===== src/rtl/bin2bcd_seq_if.sv =====
`default_nettype none
// ============================================================================
//  Module      : bin2bcd_seq_if
//  Description : Handshake/data bundle for the sequential binary-to-BCD
//                converter.
//                  start   - conversion request (master -> slave)
//                  bin_in  - unsigned binary operand, BIN_W bits (master -> slave)
//                  busy    - converter occupied (SHIFT or DONE)
//                  done    - one-cycle result-valid pulse
//                  bcd_out - packed BCD result, digit k at [4k+3:4k]
//                  ovf     - result did not fit in DIGITS digits
//  Revision    : 1.0 - initial release
// ============================================================================
interface bin2bcd_seq_if #(
    parameter int BIN_W  = 8,
    parameter int DIGITS = 3
);
    logic                  start;
    logic [BIN_W-1:0]      bin_in;
    logic                  busy;
    logic                  done;
    logic [4*DIGITS-1:0]   bcd_out;
    logic                  ovf;

    // Requesting side: issues conversions and consumes results.
    modport master (
        output start,
        output bin_in,
        input  busy,
        input  done,
        input  bcd_out,
        input  ovf
    );

    // Converter side.
    modport slave (
        input  start,
        input  bin_in,
        output busy,
        output done,
        output bcd_out,
        output ovf
    );
endinterface
`default_nettype wire


===== src/rtl/bin2bcd_seq.sv =====
`default_nettype none
// ============================================================================
//  Module      : bin2bcd_seq
//  Description : Sequential binary-to-BCD converter using shift-and-add-3
//                (double dabble), one input bit per clock.
//                A conversion takes BIN_W shift cycles plus one DONE cycle;
//                the previous result is held on bcd_out/ovf until the next
//                conversion completes.
//  Ports       : clk    - rising-edge clock
//                rst_n  - synchronous active-low reset
//                bus    - bin2bcd_seq_if.slave (start, bin_in, busy, done,
//                         bcd_out, ovf)
//  Revision    : 1.0 - initial release
// ============================================================================
module bin2bcd_seq #(
    parameter int BIN_W  = 8,
    parameter int DIGITS = 3
) (
    input  wire logic         clk,
    input  wire logic         rst_n,
    bin2bcd_seq_if.slave      bus
);

    // ------------------------------------------------------------------------
    // Constants
    // ------------------------------------------------------------------------
    localparam int                 c_cnt_w    = $clog2(BIN_W + 1);
    localparam int                 c_bcd_w    = 4 * DIGITS;
    localparam logic [c_cnt_w-1:0] c_cnt_load = c_cnt_w'(BIN_W);
    localparam logic [c_cnt_w-1:0] c_cnt_one  = c_cnt_w'(1);

    // ------------------------------------------------------------------------
    // State encoding
    // ------------------------------------------------------------------------
    typedef enum logic [1:0] {
        ST_IDLE  = 2'd0,
        ST_SHIFT = 2'd1,
        ST_DONE  = 2'd2
    } state_t;

    state_t                 r_state;
    state_t                 w_state_nxt;

    // ------------------------------------------------------------------------
    // Datapath registers
    // ------------------------------------------------------------------------
    logic [BIN_W-1:0]       r_bin;      // binary bits still to be shifted in
    logic [c_bcd_w-1:0]     r_scr;      // BCD scratch accumulating the result
    logic [c_cnt_w-1:0]     r_cnt;      // shifts remaining
    logic                   r_ovf_int;  // sticky: a 1 left the top scratch digit
    logic [c_bcd_w-1:0]     r_bcd;      // published result
    logic                   r_ovf;      // published overflow

    // ------------------------------------------------------------------------
    // Control strobes from the FSM
    // ------------------------------------------------------------------------
    logic                   w_load;     // accept a new conversion
    logic                   w_shift;    // perform one adjust+shift step
    logic                   w_last;     // this step is the final one

    // ------------------------------------------------------------------------
    // Combinational shift step
    // ------------------------------------------------------------------------
    logic [c_bcd_w-1:0]     w_adj;      // scratch after add-3 correction
    logic [c_bcd_w-1:0]     w_scr_nxt;  // scratch after the shift
    logic [BIN_W-1:0]       w_bin_nxt;  // binary register after the shift
    logic                   w_ovf_nxt;  // overflow flag after the shift

    // Every digit is corrected in parallel. A digit of 5..9 becomes 8..12, so
    // after the left shift it carries exactly into the next digit and the
    // remaining value is again a legal 0..9 digit.
    for (genvar k = 0; k < DIGITS; k++) begin : g_adj
        assign w_adj[4*k +: 4] = (r_scr[4*k +: 4] >= 4'd5)
                               ? (r_scr[4*k +: 4] + 4'd3)
                               : r_scr[4*k +: 4];
    end

    // The MSB of the binary register feeds the LSB of the scratch register.
    // Whatever falls out of the top scratch digit is a digit beyond DIGITS,
    // so any 1 seen there means the true value did not fit.
    assign w_scr_nxt = {w_adj[c_bcd_w-2:0], r_bin[BIN_W-1]};
    assign w_ovf_nxt = r_ovf_int | w_adj[c_bcd_w-1];

    // A one-bit input has nothing left behind it after the shift.
    if (BIN_W == 1) begin : g_bin_one
        assign w_bin_nxt = 1'b0;
    end else begin : g_bin_wide
        assign w_bin_nxt = {r_bin[BIN_W-2:0], 1'b0};
    end

    // ------------------------------------------------------------------------
    // FSM: state register
    // ------------------------------------------------------------------------
    always_ff @(posedge clk) begin
        if (!rst_n) begin
            r_state <= ST_IDLE;
        end else begin
            r_state <= w_state_nxt;
        end
    end

    // ------------------------------------------------------------------------
    // FSM: next state and control strobes
    // ------------------------------------------------------------------------
    always_comb begin
        w_state_nxt = r_state;
        w_load      = 1'b0;
        w_shift     = 1'b0;
        w_last      = 1'b0;

        case (r_state)
            ST_IDLE: begin
                // start is only looked at here, so requests made while busy
                // are simply dropped.
                if (bus.start) begin
                    w_load      = 1'b1;
                    w_state_nxt = ST_SHIFT;
                end
            end

            ST_SHIFT: begin
                w_shift = 1'b1;
                // r_cnt counts shifts still owed; reaching 1 means this edge
                // performs the BIN_W-th and final shift.
                if (r_cnt == c_cnt_one) begin
                    w_last      = 1'b1;
                    w_state_nxt = ST_DONE;
                end
            end

            ST_DONE: begin
                w_state_nxt = ST_IDLE;
            end

            default: begin
                w_state_nxt = ST_IDLE;
            end
        endcase
    end

    // ------------------------------------------------------------------------
    // Datapath
    // ------------------------------------------------------------------------
    always_ff @(posedge clk) begin
        if (!rst_n) begin
            r_bin     <= '0;
            r_scr     <= '0;
            r_cnt     <= '0;
            r_ovf_int <= 1'b0;
            r_bcd     <= '0;
            r_ovf     <= 1'b0;
        end else begin
            if (w_load) begin
                r_bin     <= bus.bin_in;
                r_scr     <= '0;
                r_ovf_int <= 1'b0;
                r_cnt     <= c_cnt_load;
            end else if (w_shift) begin
                r_bin     <= w_bin_nxt;
                r_scr     <= w_scr_nxt;
                r_ovf_int <= w_ovf_nxt;
                r_cnt     <= r_cnt - c_cnt_one;
            end

            // Publish on the same edge that enters DONE so the result is
            // already valid during the done pulse.
            if (w_last) begin
                r_bcd <= w_scr_nxt;
                r_ovf <= w_ovf_nxt;
            end
        end
    end

    // ------------------------------------------------------------------------
    // Outputs: all decoded straight from registers
    // ------------------------------------------------------------------------
    assign bus.busy    = (r_state != ST_IDLE);
    assign bus.done    = (r_state == ST_DONE);
    assign bus.bcd_out = r_bcd;
    assign bus.ovf     = r_ovf;

endmodule
`default_nettype wire


===== src/flat_wrapper.sv =====
// flat-port wrapper written by rule: the top's interface ports become plain ports
module bin2bcd_seq_flat 
#(
    parameter int BIN_W  = 8,
    parameter int DIGITS = 3
)
  (clk, rst_n, bus_start, bus_bin_in, bus_busy, bus_done, bus_bcd_out, bus_ovf);
  bin2bcd_seq_if #(.BIN_W(BIN_W), .DIGITS(DIGITS)) bus_i ();
  input  wire logic clk;
  input  wire logic rst_n;
  input wire logic [$bits(bus_i.start)-1:0] bus_start;
  input wire logic [$bits(bus_i.bin_in)-1:0] bus_bin_in;
  output wire logic [$bits(bus_i.busy)-1:0] bus_busy;
  output wire logic [$bits(bus_i.done)-1:0] bus_done;
  output wire logic [$bits(bus_i.bcd_out)-1:0] bus_bcd_out;
  output wire logic [$bits(bus_i.ovf)-1:0] bus_ovf;
  assign bus_i.start = bus_start;
  assign bus_i.bin_in = bus_bin_in;
  assign bus_busy = bus_i.busy;
  assign bus_done = bus_i.done;
  assign bus_bcd_out = bus_i.bcd_out;
  assign bus_ovf = bus_i.ovf;
  bin2bcd_seq #(.BIN_W(BIN_W), .DIGITS(DIGITS)) u_core (.clk(clk), .rst_n(rst_n), .bus(bus_i));
endmodule

===== config.mk =====
export PLATFORM = asap7
export DESIGN_NAME = bin2bcd_seq_flat
export DESIGN_NICKNAME = d
export VERILOG_FILES = /design/src/rtl/bin2bcd_seq_if.sv /design/src/rtl/bin2bcd_seq.sv /design/src/flat_wrapper.sv
export SDC_FILE = /design/constraint.sdc
export NUM_CORES = 1
export LEC_CHECK = 0
export BUFFER_PORTS_ARGS = -buffer_cell BUFx2_ASAP7_75t_R
export CAP_MARGIN = 20
export CORE_MARGIN = 1
export CORE_UTILIZATION = 41
export CORNER = BC
export DETAILED_ROUTE_END_ITERATION = 7
export SETUP_SLACK_MARGIN = 30.0
export SLEW_MARGIN = 20
export SYNTH_ARGS = -nofsm -noshare
export SYNTH_HDL_FRONTEND = slang
export SYNTH_SLANG_ARGS = --single-unit

===== constraint.sdc =====
# times in ps, capacitances in fF
create_clock -name clk -period 390 [get_ports clk]
set_input_delay 19.5 -clock clk [delete_from_list [all_inputs] [get_ports clk]]
set_output_delay 19.5 -clock clk [all_outputs]
set_load 2 [all_outputs]

==> out/results.ini, run 1 <==
[outcome]
outcome=finished, final reports clean

[timing]
final.setup_skew_ps=3.68
final.min_clock_period_ps=235
worst_pin_slew_ps=105
finalSetupViolations=0
relSlewSlack=0.673
clock.fmax_ghz=4.25
fin_tns_setup_ps=0
timing.final.crit_share=0.603
unrepaired_setup_endpoints_after_global_routing=no
timing.final.max_slew_violations=0
final_hold_violating_endpoints=0

[synthesis]
synth_comb_area_leader=compound AO/OA/AOI/OAI gates
synth_async_reset_ratio=0
synth_cells=237
synth_cell_type_count=28
synth_compound_area_frac=0.265
ys_ff_latch=40
synthesis.area_um2=29.9
yosys_warnings=1
synth_sequential_area_ratio=0.391
post_synth_xor_area_fraction=0.0215
mappedNetlistNets=248
adder_and_majority_cell_fraction_of_the_synthesized_area=0
post_synth.cell_area_avg_um2=0.126
synth_flop_cell=DFFHQNx1
synth-simple-area-share=0.218

[clock_tree]
cts.reportedPaths.clkPinSlew_ps=29
cts.root.buffer_cell=BUFx2
ctsResizeCount=0
clk_path_buf_depth=2
tritoncts=done
clk-insertion-delay-late_ps=39
numCtsBuffers=5
clock-sinks=40
h-tree-depth=2

[finish]
nets=264
final_common_cell=DFFHQNx1
multi_input_comb_area_um2=15.1
antenna-diode-count=0
leading_cell_types_in_the_layout_fill_and_taps_excluded=DFFHQNx1 (40), INVx1 (31), BUFx2 (31), OA21x2 (21), NAND2x1 (20)
fillcell_total=401
area_delta_synth_final_pct=10.0
sequential_cell_area_um2=11.7
final_layout_size_suffix_gt1_frac=0.378

[critical_path]
crit_type=reg -> reg
worst_setup_path_start_kind=flip-flop
arrival_ps=274
worst_path_max_delay_cell=DFFHQNx1
critPathCaptureType=flip-flop
worstPathCellList=INVx1 > OR5x1 > OR2x2 > OA211x2
maximum_cell_stage_delay_along_the_critical_path_ps=83
timing.critical_path.fanout_max=20
worstPathRequired_ps=429

[routing]
route.antenna.remaining_nets=0
post-route-drc-count=0
detail_route.first_pass.iterations=3
drt_iter0_markers=30
routed_wirelength_um=492
vias_per_std_cell=6.01
wl_per_cell_um=1.56
vias=1898

[place]
portBuffers=25
dpl.hpwl_um=352
place_congestion=0.540

[hold_path]
min_path_type=in -> reg

[floorplanning]
floorplan.initialDensity=0.421
die-area_um2=111
core_um2=71.0
num_rows=31
ios=26
floorplan.die.height_um=10.5
chipWidth_um=10.5

[grt]
grt_first_pass_wirelength_um=821
first_global_vias=1836
globalRoute.totalOverflow=0
globalRouteTotalUtil=0.0568
grt_max_degree=21

[pwr]
max-vdd-ir-drop_mv=2.34
powerDensity_nw_per_um2=10200
leakagePower_nw=20.6
total_power_mw=0.336

[job]
maxCapViolCount=0

-- registers in the layout, indices dropped and copies added, names as in the netlist --
register / cells
u_core.r_bin: 8
u_core.r_scr: 12
u_core.bus.ovf: 1
u_core.r_cnt: 4
u_core.r_state: 2
u_core.r_ovf_int: 1
u_core.bus.bcd_out: 12
-- Yosys cell counts, types with 2 or more instances --
| cell | count | area [um2] |
|---|---|---|
| OR2x2 | 6 | 0.525 |
| AND4x1 | 2 | 0.204 |
| INVx1 | 31 | 1.36 |
| AO21x1 | 16 | 1.40 |
| XNOR2x2 | 4 | 0.642 |
| AOI211x1 | 3 | 0.525 |
| BUFx2 | 10 | 0.729 |
| OR3x1 | 9 | 0.787 |
| AND3x1 | 6 | 0.525 |
| INVx2 | 2 | 0.117 |
| AO32x1 | 7 | 0.816 |
| NAND2x1 | 20 | 1.75 |
| OA211x2 | 15 | 1.75 |
| OA21x2 | 21 | 2.14 |
| NOR2x1 | 11 | 0.962 |
| BUFx6f | 2 | 0.292 |
| OAI21x1 | 5 | 0.583 |
| BUFx3 | 3 | 0.262 |
| DFFHQNx1 | 40 | 11.7 |
| AND2x2 | 11 | 0.962 |
| AOI21x1 | 6 | 0.700 |
-- final timing paths --
kind,from,to,slack (ps),depth (start not counted)
worst max register to register,u_core.r_state[1],u_core.bus.bcd_out[5],155,4
worst max-delay path,u_core.r_state[1],u_core.bus.bcd_out[5],155,4
worst min-delay path,bus_bin_in[4],u_core.r_bin[4],4,3
worst min register to register,u_core.bus.bcd_out[3],u_core.bus.bcd_out[3],41,1
-- through the flow --
| step | cells | utilization | setup WS, ps | hold slack, ps | area [um2] |
|---|---|---|---|---|---|
| after floorplan | 237 | - | 227 | 24.5 | 29.9 |
| after global placement | 307 | 0.449 | 159 | 38.8 | 31.8 |
| after detailed placement | 307 | 0.449 | 152 | 38.6 | 31.8 |
| after CTS | 316 | 0.463 | 153 | 3.41 | 32.8 |
| after global routing | 316 | 0.463 | 144 | 2.16 | 32.8 |
| final | 316 | 0.463 | 155 | 4.17 | 32.8 |
-- layout make-up --
class,count,share of cell area
clock buffer,8,0.0289
inverter,33,0.0448
multi-input combinational,147,0.458
sequential,40,0.355
tap,62,0.0550
timing repair buffer,26,0.0577
-- power by group --
part	switching, mW	internal [mW]	total [mW]
sequential	0.00922	0.164	0.174
clock	0.0513	0.0582	0.109
combinational	0.0264	0.0261	0.0525
-- layer usage --
metal,vias up,wire length [um],GRT usage
M1,825,-,-
M2,1004,226,0.135
M3,60,214,0.105
M4,9,42,0.0235
M5,0,9,0.0138
M6,0,0,0
M7,-,0,0
-- cells by family after synthesis --
logic type                Yosys count
DFF                                40
buffers and inverters              50
and+or+nand+nor                    70
AOI/OAI and AO/OA                  73
xor gates and xnor gates            4
-- worst max-delay path: cells and delay by family (launching register included) --
kind            cells  cell delay [ps]
compound gates      1               25
buf+inv             1               25
flops               1               83
simple gates        2               96
-- what timing repair did --
action / in CTS / in global routing
hold buffers: 1 / 0
setup buffers: 0 / 0
endpoints found under the hold margin: 1 / 0
Note: power is estimated with default switching activity, not from simulation.
==> run 2, diff against run 1 <==
- ABC_AREA: not set -> 1
- clock period: 390 -> 218 ps (I/O delays scaled with it)
==> out/results.ini, run 2 <==
[outcome]
outcome=finished, final reports clean

[pwr]
leakagePower_nw=22.0
powerDensity_nw_per_um2=16900
max-vdd-ir-drop_mv=4.94

[timing]
postLayoutSetupSlackWorst_ps=44.6
unrepaired_setup_endpoints_after_global_routing=no
fin_tns_setup_ps=0
clock.fmax_ghz=5.77
worst_pin_slew_ps=87.3
timing.final.crit_share=0.796
final.setup_skew_ps=3.89
final_hold_violating_endpoints=0
timing.final.max_slew_violations=0
finalSetupViolations=0
final.min_clock_period_ps=173
relSlewSlack=0.727

[place]
dpl.hpwl_um=365
portBuffers=25
place_congestion=0.530
pre_cts_ws_ps=42.8

[routing]
vias_per_std_cell=5.51
wl_per_cell_um=1.33
drt_iter0_markers=24
route.antenna.remaining_nets=0
detail_route.first_pass.iterations=2
routed_wirelength_um=476
vias=1973
post-route-drc-count=0

[synthesis]
ys_ff_latch=40
synth_flop_cell=DFFHQNx1
synth.top_cells.by_area=DFFHQNx1 (36%), NOR2x1 (11%), AOI21x1 (8.6%)
synth_largest_type_area_fraction=0.357
synthesis.area_um2=32.7
post_synth_most_frequent_cells=INVx1 (42), DFFHQNx1 (40), NOR2x1 (40)
synth_cell_type_count=25
post_synth.cell_area_avg_um2=0.130
synth_sequential_area_ratio=0.357
mappedNetlistNets=262
yosys_warnings=1
synth_cells=251
synthMostInstantiatedCell=INVx1
synth_async_reset_ratio=0
synth.largest_area_cell=DFFHQNx1

[finish]
final_layout_size_suffix_gt1_frac=0.303
final_common_cell=BUFx2
antenna-diode-count=0
nets=304
area_delta_synth_final_pct=15.5
leading_cell_types_in_the_layout_fill_and_taps_excluded=BUFx2 (47), INVx1 (42), NOR2x1 (40), DFFHQNx1 (40), AOI21x1 (24)

[floorplanning]
die-area_um2=119
core_um2=76.5
num_rows=32
floorplan.die.height_um=10.9
ios=26
chipWidth_um=10.9
floorplan.initialDensity=0.427

[critical_path]
timing.critical_path.fanout_max=10
timing.reg2reg.worst_path_depth=6
rr_endpoint=u_core.bus.bcd_out[5]
worst_setup_path_start_kind=flip-flop
critPathCaptureType=flip-flop
arrival_ps=205
critical_path.reg2reg.startpoint=u_core.r_cnt[1]
worstPathRequired_ps=249
crit_type=reg -> reg
r2r_slack_ps=45

[clock_tree]
cts.root.buffer_cell=BUFx2
h-tree-depth=2
cts.reportedPaths.clkPinSlew_ps=29
clk-insertion-delay-late_ps=40
clk_path_buf_depth=2
tritoncts=done
numCtsBuffers=5
clock-sinks=40

[hold_path]
min_path_type=in -> reg
worst_hold_path.num_cells=5
holdCritStartpoint=bus_bin_in[6]
holdPathEnd=u_core.r_bin[6]

[grt]
grt_max_degree=30
first_global_vias=2020
grt_first_pass_wirelength_um=837
globalRouteTotalUtil=0.0532
globalRoute.totalOverflow=0

[job]
maxCapViolCount=0

run 2: cell count changes after synthesis, moves of 9 or more:
cell / previous run / this run
NOR2x1: 11 / 40
INVx1: 31 / 42
AOI21x1: 6 / 24
OA211x2: 15 / 0
OA21x2: 21 / 6
NAND2x1: 20 / 11
OAI21x1: 5 / 21
run 2: how the worst max path moves through the flow:
stage | start | end | slack (ps)
after floorplan | u_core.r_cnt[0] | u_core.bus.bcd_out[1] | 58
after global placement | u_core.r_cnt[0] | u_core.bus.bcd_out[2] | 45
after detailed placement | u_core.r_cnt[0] | u_core.bus.bcd_out[5] | 43
after CTS | u_core.r_cnt[1] | u_core.bus.bcd_out[5] | 43
after global routing | u_core.r_cnt[0] | u_core.bus.bcd_out[5] | 38
final | u_core.r_cnt[1] | u_core.bus.bcd_out[5] | 45
run 2: stage by stage:
stage,instances,total power [mW],hold slack [ps],utilization,area [um2]
detailed placement,333,0.445,25.5,0.465,35.6
global placement,333,0.445,25.6,0.465,35.6
finish,358,0.637,4.58,0.493,37.7
global route,358,0.657,3.11,0.493,37.7
CTS,358,0.643,3.45,0.493,37.7
floorplan,251,0.432,11.8,-,32.7
run 2: area by class of cell:
cell class,count,area (um2)
Fill cell,441,38.8
Inverter,46,2.10
Sequential cell,40,11.7
Timing Repair Buffer,47,3.56
Clock buffer,8,0.948
Multi-Input combinational cell,153,17.6
Tap cell,64,1.87
run 2: layer usage:
layer  GRT usage  vias to the layer above  wire, um
M1             -                      864         -
M2         0.113                     1032       205
M3         0.107                       56       229
M4        0.0189                       21        21
M5        0.0193                        0        19
M6             0                        0         0
M7             0                        -         0
run 2: repair_timing:
| action | in CTS | in global routing |
|---|---|---|
| hold endpoints to repair | 15 | 0 |
| hold buffers | 17 | 0 |
| resized for setup | 0 | 0 |
| setup buffers | 0 | 0 |
run 2: logic make-up (layout without fill, tap and decap cells):
group / count (synthesis) / in the layout / synth area share
compound gates: 67 / 67 / 0.236
xor+xnor: 6 / 6 / 0.0294
buf+inv: 58 / 101 / 0.104
flops: 40 / 40 / 0.357
simple gates: 80 / 80 / 0.273
run 2: report_power, final:
part	total (mW)	switching, mW	internal, mW
Sequential	0.308	0.0124	0.295
Clock	0.198	0.0939	0.104
Combinational	0.132	0.0818	0.0497
run 2: critical path: stages (launching register included):
cell and delay [ps]:
DFFHQNx1 50, NAND2x1 23, NOR2x2 16, NAND2x2 25, BUFx6f 25, NOR3x1 16
NOR2x1 9
==> run 3, diff against run 2 <==
- clock period: 218 -> 168 ps (I/O delays scaled with it)
==> out/results.ini, run 3 (synthesis gave the netlist of run 2 again) <==
[finish]
area_delta_synth_final_pct=30.3
leading_cell_types_in_the_layout_fill_and_taps_excluded=BUFx2 (49), DFFHQNx1 (38), INVx1 (37), NOR2x1 (34), BUFx3 (30)
final_cell_area_um2=42.6
final_layout_size_suffix_gt1_frac=0.438
final_common_cell=BUFx2
antenna-diode-count=0
stdcell_count=395
nets=341

[timing]
clock.fmax_ghz=6.70
final.setup_skew_ps=4.37
final.min_clock_period_ps=149
timing.final.max_slew_violations=0
timing.final.crit_share=0.889
fin_tns_setup_ps=0
relSlewSlack=0.849
worst_pin_slew_ps=48.3
unrepaired_setup_endpoints_after_global_routing=yes
finalSetupViolations=0
final_hold_violating_endpoints=0

[critical_path]
maximum_cell_stage_delay_along_the_critical_path_ps=45
cp.buffers_inverters=2
worstPathRequired_ps=200
worstPathCellList=INVx2 > NAND2x2 > NOR2x2 > NAND2x2 > BUFx6f > NOR3x2 > NOR2x2
arrival_ps=181
crit_type=reg -> reg
critPathCaptureType=flip-flop
worst_path_max_delay_cell=DFFHQNx1
timing.critical_path.max_delay_family=simple AND/OR/NAND/NOR gates
timing.critical_path.fanout_max=6
worst_setup_path_start_kind=flip-flop

[grt]
first_global_vias=2087
globalRouteTotalUtil=0.0578
grt_first_pass_wirelength_um=906
global_route.peak_usage_layer=M2
grt_max_degree=21
use_m2=0.120
globalRoute.totalOverflow=0
groute.layer.m4.usage=0.0193
globalRoutem3Util=0.120

[floorplanning]
num_rows=32
die-area_um2=119
floorplan.initialDensity=0.427
ios=26
chipWidth_um=10.9
floorplan.die.height_um=10.9
core_um2=76.5

[job]
maxCapViolCount=0

[clock_tree]
clk-insertion-delay-late_ps=40
clock-sinks=40
numCtsBuffers=5
tritoncts=done
cts.root.buffer_cell=BUFx2
h-tree-depth=2
cts.reportedPaths.clkPinSlew_ps=28
clk_path_buf_depth=2

[pwr]
max-vdd-ir-drop_mv=5.52
powerDensity_nw_per_um2=19700
leakagePower_nw=27.4
total_power_mw=0.840

[routing]
route.antenna.remaining_nets=0
vias_per_std_cell=5.61
post-route-drc-count=0
wl_per_cell_um=1.38
detail_route.first_pass.iterations=2
routed_wirelength_um=544
vias=2217
drt_iter0_markers=13

[place]
postPlaceCellArea_um2=37.3
dpl.hpwl_um=373
portBuffers=25
place_congestion=0.550
placed_cells=345

[hold_path]
min_path_type=in -> reg

[outcome]
outcome=finished, final reports clean

-- run 3: cell types whose count changed in the layout (fill, tap and decap cells not counted), moves of 3 or more --
cell / change
AND2x2: -3
AND2x4: +3
BUFx3: +26
BUFx6f: +9
INVx1: -5
INVx2: +5
NAND2x1: -3
NAND2x2: +3
NOR2x1: -6
NOR2x2: +6
-- run 3: metrics by stage --
| step | util | setup slack (ps) | hold slack (ps) |
|---|---|---|---|
| finish | 0.557 | 18.7 | 2.73 |
| global route | 0.557 | 13.0 | 0.419 |
| CTS | 0.531 | 16.6 | 1.02 |
| detailed placement | 0.487 | 9.21 | 23.1 |
| global placement | 0.487 | 10.4 | 22.4 |
| floorplan | - | 9.23 | 9.25 |
-- run 3: what timing repair did --
action / CTS / global route
setup buffers: 9 / 13
hold buffers: 17 / 0
pin swaps: 11 / 8
gates resized for setup: 12 / 10
cloned: 1 / 2
endpoints found under the setup margin: 28 / 38
hold endpoints to repair: 9 / 0
-- run 3: power by group --
part	internal (mW)	switching, mW
registers	0.384	0.0128
logic	0.103	0.126
clock network	0.0955	0.118
-- run 3: layer usage --
layer  up-vias  wire (um)
M3          77        279
M4          22         30
M2        1181        213
M7           -          0
M6           0          0
M1         937          -
M5           0         21
-- run 3: final cells by class --
cell class	instances	area, um2
clock buffer	8	0.744
timing repair buffer	84	7.52
inverter	46	2.17
multi-input combinational	153	18.6
fill	412	33.9
tap	64	1.87
sequential	40	11.7
-- run 3: worst paths after layout --
path | to | cells past startpoint | slack [ps] | startpoint
setup / recovery | u_core.bus.bcd_out[9] | 7 | 19 | u_core.r_cnt[0]
hold / removal | u_core.r_bin[6] | 5 | 3 | bus_bin_in[6]
setup reg to reg | u_core.bus.bcd_out[9] | 7 | 19 | u_core.r_cnt[0]
hold reg to reg | u_core.bus.bcd_out[5] | 3 | 47 | u_core.bus.bcd_out[5]
-- run 3: worst min-delay path: stages --
cell     delay, ps
BUFx2           10
BUFx2           12
BUFx2           12
AOI22x1          7
AOI21x1          6
